[src/rtl/ecc_pkg.sv]
// ecc_pkg: shared page ECC constants and the (136,128) check-bit function
package ecc_pkg;
   localparam int PAGE_HW = 8;
   localparam int HW_W    = 16;
   localparam int CODE_W  = 8;
   localparam int MAX_POS = 128;
   localparam int DATA_W  = PAGE_HW * HW_W;

   // check bit k covers every data bit whose position (index+1) has bit k set
   function automatic logic [CODE_W-1:0] ecc_parity(input logic [DATA_W-1:0] d);
      logic [CODE_W-1:0] c;
      c = '0;
      for (int k = 0; k < CODE_W; k++)
         for (int i = 0; i < DATA_W; i++)
            if (((i + 1) & (1 << k)) != 0) c[k] = c[k] ^ d[i];
      return c;
   endfunction
endpackage

[src/rtl/ecc_syndrome.sv]
// ecc_syndrome: recomputed parity XOR stored code
module ecc_syndrome
   import ecc_pkg::*;
(
   input  logic [DATA_W-1:0] data_i,
   input  logic [CODE_W-1:0] code_i,
   output logic [CODE_W-1:0] syndrome_o
);
   assign syndrome_o = ecc_parity(data_i) ^ code_i;
endmodule

[src/rtl/ecc_decoder.sv]
// ecc_decoder: two-stage page word checker/corrector with valid/ready flow
// control and saturating corrected/uncorrectable word counters
module ecc_decoder
   import ecc_pkg::*;
#(
   parameter int CNT_W = 16
) (
   input  logic              clk,
   input  logic              rst,
   input  logic              in_valid,
   output logic              in_ready,
   input  logic [HW_W-1:0]   in_data_0,
   input  logic [HW_W-1:0]   in_data_1,
   input  logic [HW_W-1:0]   in_data_2,
   input  logic [HW_W-1:0]   in_data_3,
   input  logic [HW_W-1:0]   in_data_4,
   input  logic [HW_W-1:0]   in_data_5,
   input  logic [HW_W-1:0]   in_data_6,
   input  logic [HW_W-1:0]   in_data_7,
   input  logic [CODE_W-1:0] in_code,
   output logic              out_valid,
   input  logic              out_ready,
   output logic [HW_W-1:0]   out_data_0,
   output logic [HW_W-1:0]   out_data_1,
   output logic [HW_W-1:0]   out_data_2,
   output logic [HW_W-1:0]   out_data_3,
   output logic [HW_W-1:0]   out_data_4,
   output logic [HW_W-1:0]   out_data_5,
   output logic [HW_W-1:0]   out_data_6,
   output logic [HW_W-1:0]   out_data_7,
   output logic              out_corr,
   output logic              out_uncorr,
   output logic [CODE_W-1:0] out_syndrome,
   input  logic              cnt_clr,
   output logic [CNT_W-1:0]  corr_cnt,
   output logic [CNT_W-1:0]  uncorr_cnt
);
   logic [DATA_W-1:0] in_word, flip;
   logic [CODE_W-1:0] syn;
   logic adv1, adv2, in_hs, out_hs, fix;
   logic s1_valid_q, s1_valid_d, s2_valid_q, s2_valid_d;
   logic [DATA_W-1:0] s1_data_q, s1_data_d, s2_data_q, s2_data_d;
   logic [CODE_W-1:0] s1_syn_q, s1_syn_d, s2_syn_q, s2_syn_d;
   logic s2_corr_q, s2_corr_d, s2_unc_q, s2_unc_d;
   logic [CNT_W-1:0] corr_q, corr_d, unc_q, unc_d;

   assign in_word = {in_data_7, in_data_6, in_data_5, in_data_4,
                     in_data_3, in_data_2, in_data_1, in_data_0};

   ecc_syndrome u_syn (.data_i(in_word), .code_i(in_code), .syndrome_o(syn));

   assign adv2     = !s2_valid_q || out_ready;
   assign adv1     = !s1_valid_q || adv2;
   assign in_ready = adv1;
   assign in_hs    = in_valid && adv1;
   assign out_hs   = s2_valid_q && out_ready;
   // syndromes 1..128 name a data bit; anything above has no data position
   assign fix      = (s1_syn_q != '0) && (s1_syn_q <= CODE_W'(MAX_POS));
   assign flip     = fix ? (DATA_W'(1) << (s1_syn_q - CODE_W'(1))) : '0;

   always_comb begin
      s1_valid_d = adv1 ? in_valid : s1_valid_q;
      s1_data_d  = in_hs ? in_word : s1_data_q;
      s1_syn_d   = in_hs ? syn : s1_syn_q;
      s2_valid_d = adv2 ? s1_valid_q : s2_valid_q;
      s2_data_d  = adv2 ? s1_data_q ^ flip : s2_data_q;
      s2_corr_d  = adv2 ? fix : s2_corr_q;
      s2_unc_d   = adv2 ? (s1_syn_q > CODE_W'(MAX_POS)) : s2_unc_q;
      s2_syn_d   = adv2 ? s1_syn_q : s2_syn_q;
      corr_d     = cnt_clr ? '0 : (out_hs && s2_corr_q && corr_q != '1) ? corr_q + CNT_W'(1) : corr_q;
      unc_d      = cnt_clr ? '0 : (out_hs && s2_unc_q && unc_q != '1) ? unc_q + CNT_W'(1) : unc_q;
   end

   always_ff @(posedge clk or posedge rst) begin
      if (rst) begin
         s1_valid_q <= 1'b0;
         s1_data_q  <= '0;
         s1_syn_q   <= '0;
         s2_valid_q <= 1'b0;
         s2_data_q  <= '0;
         s2_corr_q  <= 1'b0;
         s2_unc_q   <= 1'b0;
         s2_syn_q   <= '0;
         corr_q     <= '0;
         unc_q      <= '0;
      end else begin
         s1_valid_q <= s1_valid_d;
         s1_data_q  <= s1_data_d;
         s1_syn_q   <= s1_syn_d;
         s2_valid_q <= s2_valid_d;
         s2_data_q  <= s2_data_d;
         s2_corr_q  <= s2_corr_d;
         s2_unc_q   <= s2_unc_d;
         s2_syn_q   <= s2_syn_d;
         corr_q     <= corr_d;
         unc_q      <= unc_d;
      end
   end

   assign out_valid    = s2_valid_q;
   assign out_corr     = s2_corr_q;
   assign out_uncorr   = s2_unc_q;
   assign out_syndrome = s2_syn_q;
   assign corr_cnt     = corr_q;
   assign uncorr_cnt   = unc_q;
   assign {out_data_7, out_data_6, out_data_5, out_data_4,
           out_data_3, out_data_2, out_data_1, out_data_0} = s2_data_q;
endmodule

[config.mk]
export PLATFORM = asap7
export DESIGN_NAME = ecc_decoder
export DESIGN_NICKNAME = d
export VERILOG_FILES = /design/src/rtl/ecc_pkg.sv /design/src/rtl/ecc_syndrome.sv /design/src/rtl/ecc_decoder.sv
export SDC_FILE = /design/constraint.sdc
export NUM_CORES = 1
export LEC_CHECK = 0
export BUFFER_PORTS_ARGS = -buffer_cell BUFx3_ASAP7_75t_R
export CAP_MARGIN = 30
export CORE_ASPECT_RATIO = 2
export CORE_MARGIN = 1
export CORE_UTILIZATION = 55
export CORNER = WC
export CTS_CLUSTER_DIAMETER = 8
export DETAILED_ROUTE_END_ITERATION = 12
export MAX_ROUTING_LAYER = M5
export PLACE_DENSITY = 0.83
export SLEW_MARGIN = 40
export SYNTH_ARGS = -nofsm -noshare
export SYNTH_HDL_FRONTEND = slang
export SYNTH_SLANG_ARGS = --single-unit
[constraint.sdc]
# times in ps, capacitances in fF
create_clock -name clk -period 3180 [get_ports clk]
set_input_delay 318 -clock clk [delete_from_list [all_inputs] [get_ports clk]]
set_output_delay 318 -clock clk [all_outputs]
set_load 1 [all_outputs]
# Word level (Yosys, flattened, before mapping)

Cells that the tools add are included.

Output and inout bits: 172
Input port bits: 141
Register bits: 308

Shift operators: 1
Equal/unequal tests: 2
Mux-type cells: 5
Reductions and logical operators: 14
Add/subtract/negate cells: 3
Magnitude comparators: 2
Bitwise gates (word level): 443

Operators with widths:

| cell                                                   | count |
|---|---|
| bitwise XOR 1 bit                                      | 441 |
| two-way mux 128 bit                                    | 1 |
| left shift 1 x 8 -> 128 bit (first input constant)     | 1 |
| bitwise XOR 128 bit                                    | 1 |
| two-way mux 16 bit                                     | 4 |
| adder 16 x 1 -> 16 bit (second input constant)         | 2 |
| inequality test 16 bit (second input constant)         | 2 |
| > comparator 8 bit (second input constant)             | 1 |
| less-or-equal comparator 8 bit (second input constant) | 1 |
| nonzero test 8 bit                                     | 1 |
| subtractor 8 x 1 -> 8 bit (second input constant)      | 1 |
| bitwise XOR 8 bit                                      | 1 |
| logical AND 1 bit                                      | 7 |
| nonzero test 2 bit                                     | 2 |
| zero test 1 bit                                        | 2 |
| logical OR 1 bit                                       | 2 |

# Logic depth before layout (Yosys ltp)

Gate-level depths: netlist (run 1).

Word-level depth: 64
Depth in mapped cells: 9
Mapped depth without buffers: 8

# Cells and area by module

Synthesis (run 1) repeated with hierarchy kept, for this count alone.

Cells, all modules: 1,828
Area, all modules: 274.891 um2

By module, submodules not included:

| module       | seq. area each (um2) | cells an instance | area each (um2) | times used |
|---|---|---|---|---|
| ecc_decoder  | 116.757              | 1,579             | 233.688         | 1 |
| ecc_syndrome | 0.000                | 249               | 41.203          | 1 |

# Worst setup path after synthesis (run 1)

No wires, ideal clock.

Path type: input port to output port
Start point: in out_ready
End point: out in_ready
Data arrival time: 414.4 ps
Cell stages on the path: 2
Path slack: 2,447.6 ps
Path through: OR3x1 -> BUFx2

Longest elaborated chain between the ends: 2

RTL lines:

| item               | RTL line          | source |
|---|---|---|
| start: declaration | ecc_decoder.sv:22 | `input logic out_ready,` |
| logical OR 1 bit   | ecc_decoder.sv:52 | `assign adv2 = !s2_valid_q \|\| out_ready;` |
| logical OR 1 bit   | ecc_decoder.sv:53 | `assign adv1 = !s1_valid_q \|\| adv2;` |
| end: declaration   | ecc_decoder.sv:11 | `output logic in_ready,` |

Every way passes these cells.

# Final worst setup path (run 1)

Ends and elaborated chain as after synthesis.

==> flow_metrics.tcl, run 1 <==
set metrics [dict create \
    post_route_cells_drive_above_1_share_pct 44.9 \
    netlist.area_leader.share_pct 43.1 \
    filler_cell_count 2313 \
    synth.ff_latch_count 308 \
    setup_violations 0 \
    initial_utilization_pct 55.7 \
    yosys.area.top_type "DFFASRHQNx1_ASAP7_75t_R" \
    cp.arrival_ps 496 \
    drt_pre_antenna_iters 4 \
    status "complete, no violations" \
    synth.yosys.warnings 1 \
    timing.critical_path.to_type "output pin" \
    fin_crit_sh_pct 25.6 \
    power.static_leakage_nw 3270 \
    final-seq-area_um2 117 \
    post_synth_inst_count 1811 \
    core-area_um2 486 \
    placed_cells 2598 \
    clk_pin_slew_worst_paths_ps 25 \
    vdd_ir_drop_max_v 0.000677 \
    postRouteWirelength_um 7180 \
    cp.buffers_inverters 2 \
    power_density_mw_per_mm2 990 \
    globalRouteTotalUtil_pct 18.6 \
    tritoncts "built" \
    postCtsHoldBufs 0 \
    first_global_vias 16900 \
    grt_pass1_wl_um 10400 \
    cts_resized 0 \
    finalHoldWorstSlack_ps 73.6 \
    layoutNonFillerInstCount 2634 \
    crit_path_frequent_cell "BUFx3_ASAP7_75t_R" \
    detail_route.iter0.violations 355 \
    layout_commonest_cell "BUFx3_ASAP7_75t_R" \
    ios 313 \
    synth-async-reset-ratio_pct 100 \
    cts_setup_buffers 0 \
    min_path_type "flop to flop" \
    hold_path_depth 1 \
    clockBufferDepth 3 \
    tns_ps 0 \
    slowest_cell_on_the_critical_path "OR3x1_ASAP7_75t_R" \
    syn_avg_cell_area_um2 0.150 \
    clock_skew_ps 11.1 \
    die-area_um2 590 \
    antenna_left 0 \
    yosysSeqAreaShare_pct 43.1 \
    final_hold_viol_count 0 \
    diodes 0 \
    floorplan.rows 115 \
    fin_crit_period_ps 814 \
    worstSetupStartpointType "primary input" \
    rsz_0062_raised_after_global_routing "no" \
    netlist_area_um2 271 \
    clock_sink_count 308 \
    die_y_um 33.4 \
    primary_flip_flop_cell_chosen_by_synthesis_mapping "DFFASRHQNx1_ASAP7_75t_R" \
    grt_max_degree 101 \
    commonest_cells_after_routing_fill_and_taps_aside "BUFx3_ASAP7_75t_R, XNOR2x2_ASAP7_75t_R, DFFASRHQNx1_ASAP7_75t_R, TIEHIx1_ASAP7_75t_R, INVx1_ASAP7_75t_R" \
    maxSlewViolCount 0 \
    cp.depth 3 \
    wl_per_cell_um 2.72 \
    slew_headroom_pct 38.1 \
    sum_of_net_half_perimeters_after_detailed_placement_um 5680 \
    die_w_um 17.7 \
    worst-endpoint-required_ps 2862 \
    cts-root-buf "BUFx8_ASAP7_75t_R" \
    finish.net_count 2536 \
    crit_family "simple AND/OR/NAND/NOR gates" \
    viasPerCell 7.06 \
    post_synth_main_area_contributors "DFFASRHQNx1_ASAP7_75t_R, XNOR2x2_ASAP7_75t_R, AND2x2_ASAP7_75t_R" \
    cts_max_level 1 \
    drc_violations 0 \
    slowest_delay_ps 94 \
    achievable-frequency_ghz 1.23 \
    crit_chain "BUFx3 > OR3x1 > BUFx3" \
    worst_slew_pin_slew_ps 198 \
    clkLatencyLatePin_ps 126 \
    timing.max_cap.violations 0 \
    area_growth_syn_to_layout_pct 20.4 \
    route.vias.total 18600 \
    global_route.overflow_total 0 \
    timing.reg2reg.worst_path_depth 7 \
    finalWeightedCongestion 0.707 \
    numCtsBuffers 17 \
    path_max_fanout 11 \
    timing_worst_setup_path_type "primary input to output pin" \
    multi_input_area_um2 139 \
    io_buffer_count 312 \
    netlist-cell-type-count 31 \
]
## state kept, by name, indices dropped and copies added, names as in the netlist
signal        cells
out_valid         1
corr_cnt         16
out_corr          1
s1_data_q       128
s1_valid_q        1
out_uncorr        1
out_syndrome      8
s1_syn_q          8
s2_data_q       128
uncorr_cnt       16
## kinds of logic (layout without fill, tap and decap cells)
kind of cell	after synthesis	count (layout)	share of synthesized area [%]
AND/OR/NAND/NOR	525	525	17.2
XOR/XNOR	383	383	22.8
AO/OA/AOI/OAI	319	319	11.4
flip-flops	308	308	43.1
buffers and inverters	275	561	5.43
other	1	308	0.0162
## path summary, 6_finish.rpt
check | slack (ps) | endpoint | from
worst max-delay path | 2366 | in_ready | out_ready
worst min-delay path | 74 | out_valid | s1_valid_q
worst max register to register | 2508 | s2_data_q[46] | s1_syn_q[0]
worst min register to register | 74 | out_valid | s1_valid_q
max in group asynchronous | 2617 | s1_data_q[80] | rst
min in group asynchronous | 203 | corr_cnt[2] | rst
## final cells by class
class                      count  share of cell area (%)
sequential                   308                    35.8
inverter                     189                    2.55
timing repair buffer         344                    10.6
tap                          230                    2.06
clock buffer                  22                    1.82
tie                          308                    4.13
multi-input combinational   1227                    42.7
clock inverter                 6                   0.313
## report_power, final
| group | switching (mW) | internal, mW |
|---|---|---|
| combinational | 0.0689 | 0.0805 |
| sequential | 0.0103 | 0.0958 |
| clock | 0.0322 | 0.0318 |
## synthesized netlist by cell type, types with 2 or more instances
cell and n:
AND4x1_ASAP7_75t_R 7, BUFx3_ASAP7_75t_R 6, AND3x1_ASAP7_75t_R 100, XNOR2x1_ASAP7_75t_R 23
OAI21x1_ASAP7_75t_R 22, AND2x2_ASAP7_75t_R 182, XOR2x2_ASAP7_75t_R 50, BUFx2_ASAP7_75t_R 79
NAND2x1_ASAP7_75t_R 160, AOI21x1_ASAP7_75t_R 3, NOR2x1_ASAP7_75t_R 17, OR5x1_ASAP7_75t_R 3
INVx1_ASAP7_75t_R 189, AO21x1_ASAP7_75t_R 143, OR4x2_ASAP7_75t_R 4, OR4x1_ASAP7_75t_R 7
OR5x2_ASAP7_75t_R 2, OR2x2_ASAP7_75t_R 8, DFFASRHQNx1_ASAP7_75t_R 308, XNOR2x2_ASAP7_75t_R 310
OR3x1_ASAP7_75t_R 32, OA21x2_ASAP7_75t_R 147
## through the flow
step           utilization, %  power [mW]  area (µm²)  setup slack, ps
5_1_grt                  67.0       0.330         326             2364
6_report                 67.0       0.323         326             2366
3_3_place_gp             64.4       0.254         313             2365
3_5_place_dp             65.2       0.257         317             2361
2_1_floorplan               -       0.224         284             1360
4_1_cts                  66.6       0.320         324             2370
## per-layer routing
metal  GRT usage, %  routed length [µm]
M2             30.6                2200
M7                -                   0
M6                -                   0
M3             31.1                3740
M4             3.04                 858
M5             4.84                 381
## worst register-to-register path: cells and delay by family, from the launching register on
| kind | cells | stage delay [ps] |
|---|---|---|
| AND/OR/NAND/NOR | 4 | 342 |
| XOR/XNOR | 1 | 57 |
| AO/OA/AOI/OAI | 2 | 114 |
| flip-flops | 1 | 126 |
Note: power is estimated with default switching activity, not from simulation.
==> inputs of run 2 (changes only) <==
--- a/config.mk
+++ b/config.mk
@@ -9,7 +9,7 @@
 export CAP_MARGIN = 30
 export CORE_ASPECT_RATIO = 2
 export CORE_MARGIN = 1
-export CORE_UTILIZATION = 55
+export CORE_UTILIZATION = 53
 export CORNER = WC
 export CTS_CLUSTER_DIAMETER = 8
 export DETAILED_ROUTE_END_ITERATION = 12
==> constraint.sdc (replaced) <==
# times in ps, capacitances in fF
create_clock -name clk -period 695 [get_ports clk]
set_input_delay 69.5 -clock clk [delete_from_list [all_inputs] [get_ports clk]]
set_output_delay 69.5 -clock clk [all_outputs]
set_load 1 [all_outputs]
==> run 2 against run 1 <==
Utilization fell by 0.81 points. Via count rose by 5.8%. Setup slack worse by 2300 ps. Critical path type is now flop to flop. Highest routed layer unchanged.
==> flow_metrics.tcl, run 2 (synthesis results as in run 1) <==
set metrics [dict create \
    timing.critical_path.to_type "flop" \
    cts-root-buf "BUFx8_ASAP7_75t_R" \
    die-area_um2 611 \
    multi_input_area_um2 139 \
    fin_crit_sh_pct 86.1 \
    die_w_um 18.0 \
    detail_route.wirelength.m2_um 2190 \
    maxSlewViolCount 0 \
    worstSetupStartpointType "flop" \
    fin_crit_period_ps 598 \
    area_growth_syn_to_layout_pct 24.2 \
    m3_length_um 3580 \
    grt_max_degree 82 \
    clk_pin_slew_worst_paths_ps 30 \
    clockBufferDepth 3 \
    reg_top3 "s1_data_q x128, s2_data_q x128" \
    swShare_pct 34.5 \
    power.share.clock_pct 20.3 \
    path_max_fanout 17 \
    cts_resized 0 \
    post_route_cells_drive_above_1_share_pct 48.2 \
    commonest_cells_after_routing_fill_and_taps_aside "BUFx3_ASAP7_75t_R, XNOR2x2_ASAP7_75t_R, DFFASRHQNx1_ASAP7_75t_R, TIEHIx1_ASAP7_75t_R, INVx1_ASAP7_75t_R" \
    power_density_mw_per_mm2 4420 \
    drt_pre_antenna_iters 5 \
    global_route.overflow_total 0 \
    diodes 0 \
    placement.cell_area_um2 316 \
    achievable-frequency_ghz 1.67 \
    cp.arrival_ps 690 \
    postRouteWirelength_um 7330 \
    die_y_um 34.0 \
    wl_per_cell_um 2.62 \
    globalRouteTotalUtil_pct 18.4 \
    tritoncts "built" \
    numCtsBuffers 17 \
    route.vias.total 19700 \
    initial_utilization_pct 53.4 \
    timing_worst_setup_path_type "flop to flop" \
    ios 313 \
    worst-endpoint-required_ps 787 \
    cts_max_level 1 \
    internal_power_uw 969 \
    clock_sink_count 308 \
    floorplan.rows 118 \
    finish.net_count 2688 \
    postLayoutCellArea_um2 336 \
    vdd_ir_drop_max_v 0.00350 \
    first_global_vias 17300 \
    setup_violations 0 \
    grt_pass1_wl_um 10600 \
    antenna_left 0 \
    p_switching_uw 513 \
    core-area_um2 508 \
    clock_skew_ps 12.3 \
    tns_ps 0 \
    slowest_delay_ps 127 \
    timing.max_cap.violations 0 \
    crit_chain "AND4x1 > XNOR2x1 > OR3x2 > OR5x1 > XOR2x2 > AO21x1" \
    sum_of_net_half_perimeters_after_detailed_placement_um 5460 \
    min_path_type "primary input to flop" \
    rsz_0062_raised_after_global_routing "no" \
    layout_commonest_cell "BUFx3_ASAP7_75t_R" \
    drc_violations 0 \
    slowest_cell_on_the_critical_path "DFFASRHQNx1_ASAP7_75t_R" \
    clkLatencyLatePin_ps 127 \
    viasPerCell 7.05 \
    power.static_leakage_nw 3390 \
    status "complete, no violations" \
    slew_headroom_pct 42.2 \
    power_frac_comb_pct 46.8 \
    m4RoutedLength_um 1350 \
    worst_slew_pin_slew_ps 185 \
    io_buffer_count 312 \
    detail_route.iter0.violations 473 \
    filler_cell_count 2203 \
    final-seq-area_um2 117 \
    final_hold_viol_count 0 \
    sequentialPowerShare_pct 32.9 \
    finalWeightedCongestion 0.701 \
]
run 2: cell types whose count changed in the layout (fill, tap and decap cells not counted), sizes merged:
cell,previous run,this run
CKINVDC,2,1
INV,193,192
BUF,366,522
run 2: per-stage QoR:
stage / utilization, % / setup WS (ps) / power [mW] / std cells / hold slack, ps
2_1_floorplan: - / 142 / 1.01 / 2118 / 76.8
3_3_place_gp: 61.9 / 126 / 1.15 / 2601 / 79.4
3_5_place_dp: 62.2 / 113 / 1.16 / 2605 / 81.5
4_1_cts: 65.6 / 106 / 1.47 / 2774 / 0.275
5_1_grt: 66.2 / 82.4 / 1.52 / 2794 / 0.309
6_report: 66.2 / 96.7 / 1.48 / 2794 / 2.32
run 2: layout make-up:
| class | instances | area share, % |
|---|---|---|
| well taps | 236 | 2.05 |
| clock inverters | 4 | 0.256 |
| repair buffers | 496 | 13.1 |
| flip-flops and latches | 308 | 34.7 |
| tie cells | 308 | 4.01 |
| multi-input cells | 1227 | 41.4 |
| clock buffers | 26 | 1.91 |
| inverters | 189 | 2.51 |
run 2: repair_timing:
item	in CTS	in global routing
endpoints found under the hold margin	185	6
hold buffers	139	6
setup buffers	0	0
run 2: final timing paths:
path / from / endpoint / slack [ps] / cells after the start
hold reg to reg: s1_valid_q / out_valid / 80 / 1
setup reg to reg: s1_syn_q[0] / s2_data_q[78] / 97 / 6
max in group asynchronous: rst / out_valid / 448 / 7
min in group asynchronous: rst / s2_data_q[112] / 15 / 4
hold / removal: in_data_6[5] / s1_data_q[101] / 2 / 3
setup / recovery: s1_syn_q[0] / s2_data_q[78] / 97 / 6
run 2: per-layer routing:
layer,part of all wire (%),vias up,track usage [%]
M7,0,-,-
M6,0,0,-
M5,2.9,0,2.79
M4,18,151,4.62
M3,49,1951,28.7
M2,30,10800,33.0
M1,-,6801,-
run 2: power by group through the flow:
stage          logic (mW)  clock network, mW  registers (mW)
2_1_floorplan       0.530                  0           0.481
3_3_place_gp        0.658                  0           0.492
3_5_place_dp        0.666                  0           0.494
4_1_cts             0.679              0.302           0.487
5_1_grt             0.717              0.313           0.491
6_report            0.695              0.302           0.488
run 2: critical path, delay by kind of cell (launching register included):
kind / cells / cell delay [ps]
XOR/XNOR: 2 / 99
AO/OA/AOI/OAI: 1 / 27
AND/OR/NAND/NOR: 3 / 307
flip-flops: 1 / 127
==> inputs of run 3 (changes only) <==
--- a/config.mk
+++ b/config.mk
@@ -13,8 +13,7 @@
 export CORNER = WC
 export CTS_CLUSTER_DIAMETER = 8
 export DETAILED_ROUTE_END_ITERATION = 12
-export MAX_ROUTING_LAYER = M5
-export PLACE_DENSITY = 0.83
+export PLACE_DENSITY = 0.79
 export SLEW_MARGIN = 40
 export SYNTH_ARGS = -nofsm -noshare
 export SYNTH_HDL_FRONTEND = slang
==> run 3 against run 2 <==
Critical path depth increased by 1. Utilization increased by 0.38 points. Via count decreased by 0.66%. Hold slack improved by 2.2 ps. Critical endpoint is now s2_data_q[114]. Die area unchanged. First-iteration DRC count increased by 14%.
==> flow_metrics.tcl, run 3 (synthesis results as in run 1) <==
set metrics [dict create \
    postRouteWirelength_um 7290 \
    grt_pass1_wl_um 10500 \
    commonest_cells_after_routing_fill_and_taps_aside "BUFx3_ASAP7_75t_R, XNOR2x2_ASAP7_75t_R, DFFASRHQNx1_ASAP7_75t_R, TIEHIx1_ASAP7_75t_R, INVx1_ASAP7_75t_R" \
    die_y_um 34.0 \
    detail_route.iter0.violations 539 \
    detailedPlace.worstSlack_ps 113 \
    global_route.usage.m4_pct 4.25 \
    hold_end "s1_data_q[67]" \
    timing_worst_setup_path_type "flop to flop" \
    cts_max_level 1 \
    slowest_cell_on_the_critical_path "DFFASRHQNx1_ASAP7_75t_R" \
    crit_family "simple AND/OR/NAND/NOR gates" \
    p_switching_uw 517 \
    layout_commonest_cell "BUFx3_ASAP7_75t_R" \
    diodes 0 \
    detail_route.wirelength.m2_um 2210 \
    setup.reg_to_reg.worst_slack_ps 97 \
    cts-root-buf "BUFx8_ASAP7_75t_R" \
    sum_of_net_half_perimeters_after_detailed_placement_um 5460 \
    power_frac_comb_pct 46.7 \
    worstSetupStartpointType "flop" \
    global_route.overflow_total 0 \
    clock_skew_ps 13.4 \
    worst-endpoint-required_ps 805 \
    route.vias.total 19600 \
    timing.max_cap.violations 0 \
    rsz_0062_raised_after_global_routing "no" \
    timing.reg2reg.worst_path_depth 7 \
    worstReg2RegStart "s1_syn_q[0]" \
    filler_cell_count 2415 \
    cts_resized 0 \
    final_hold_viol_count 0 \
    drt_pre_antenna_iters 4 \
    m3_length_um 3620 \
    worst_slew_pin_slew_ps 207 \
    initial_utilization_pct 53.4 \
    tns_ps 0 \
    io_buffer_count 312 \
    globalRoutem3Util_pct 28.9 \
    first_global_vias 17100 \
    clockBufferDepth 3 \
    gr_util_m2_pct 32.7 \
    slowest_delay_ps 127 \
    sequentialPowerShare_pct 32.6 \
    post-route-worst-setup-slack_ps 97.2 \
    maxSlewViolCount 0 \
    drc_violations 0 \
    timing.critical_path.to_type "flop" \
    viasPerCell 6.97 \
    hold_path_depth 3 \
    globalRouteTotalUtil_pct 14.0 \
    tritoncts "built" \
    grt_max_degree 95 \
    globalRoute.busiestLayer "M2" \
    postCtsHoldBufs 143 \
    reg_top3 "s1_data_q x128, s2_data_q x128" \
    area_growth_syn_to_layout_pct 24.9 \
    post_route_cells_drive_above_1_share_pct 48.5 \
    finish.net_count 2700 \
    cts_setup_buffers 0 \
    achievable-frequency_ghz 1.67 \
    clock_sink_count 308 \
    min_path_type "primary input to flop" \
    numCtsBuffers 18 \
    antenna_left 0 \
    path_max_fanout 11 \
    wl_per_cell_um 2.60 \
    cp.arrival_ps 708 \
    fin_crit_period_ps 598 \
    utilization_pct 66.6 \
    swShare_pct 34.6 \
    fin_crit_sh_pct 86.0 \
    finalWeightedCongestion 0.621 \
    internal_power_uw 973 \
    crit_chain "AND4x1 > AND2x2 > AND4x1 > AO21x1 > AND3x1 > XNOR2x2 > AO21x1" \
    die_w_um 18.0 \
    vdd_ir_drop_max_v 0.00352 \
    die-area_um2 611 \
    m4RoutedLength_um 1260 \
    floorplan.rows 118 \
    reg2reg_to "s2_data_q[114]" \
    cp.buffers_inverters 0 \
    status "complete, no violations" \
    clkLatencyLatePin_ps 128 \
    hold_path.startpoint "in_data_4[3]" \
    power.static_leakage_nw 3420 \
    power_density_mw_per_mm2 4420 \
    ios 313 \
    core-area_um2 508 \
    setup_violations 0 \
    report.power.total_mw 1.49 \
    clk_pin_slew_worst_paths_ps 25 \
    power.share.clock_pct 20.8 \
    slew_headroom_pct 35.4 \
]
[run 3: final cells by class]
type	instances	area (µm²)	share of cell area (%)
Tap cell	236	6.88	2.04
Tie cell	308	13.5	3.98
Inverter	189	8.43	2.49
Clock inverter	9	1.40	0.414
Clock buffer	23	6.36	1.88
Timing Repair Buffer	507	45.5	13.5
Sequential cell	308	117	34.5
Multi-Input combinational cell	1227	139	41.2
[run 3: through the flow]
stage | area (µm²) | hold WS [ps] | cells
finish | 338 | 4.52 | 2807
global route | 338 | 0.0353 | 2807
CTS | 333 | 0.210 | 2781
detailed placement | 315 | 79.4 | 2606
global placement | 314 | 79.5 | 2602
floorplan | 284 | 76.8 | 2118
[run 3: worst register-to-register path, stage delays in order, from the launching register on]
cell and delay [ps]:
DFFASRHQNx1_ASAP7_75t_R 127, AND4x1_ASAP7_75t_R 119, AND2x2_ASAP7_75t_R 71, AND4x1_ASAP7_75t_R 66, AO21x1_ASAP7_75t_R 60, AND3x1_ASAP7_75t_R 52
XNOR2x2_ASAP7_75t_R 55, AO21x1_ASAP7_75t_R 31
[run 3: per-layer routing]
metal,up-vias,part of all wire [%]
M7,-,0
M6,0,0
M5,3,2.6
M4,150,17
M3,1924,50
M2,10700,30
M1,6831,-
[run 3: worst max-delay path by stage]
stage	cells past startpoint	endpoint	start	slack, ps
after floorplan	1	corr_cnt[0]	rst	142
final	7	s2_data_q[114]	s1_syn_q[0]	97
after global placement	6	s2_data_q[78]	s1_syn_q[0]	124
after global routing	7	s2_data_q[114]	s1_syn_q[0]	85
after detailed placement	6	s2_data_q[78]	s1_syn_q[0]	113
after CTS	8	s2_data_q[64]	s1_syn_q[0]	108
[run 3: power groups by stage]
stage	registers, mW	logic, mW	clock network, mW
finish	0.486	0.697	0.310
global route	0.489	0.717	0.322
CTS	0.485	0.681	0.310
detailed placement	0.492	0.668	0
global placement	0.491	0.660	0
floorplan	0.481	0.530	0
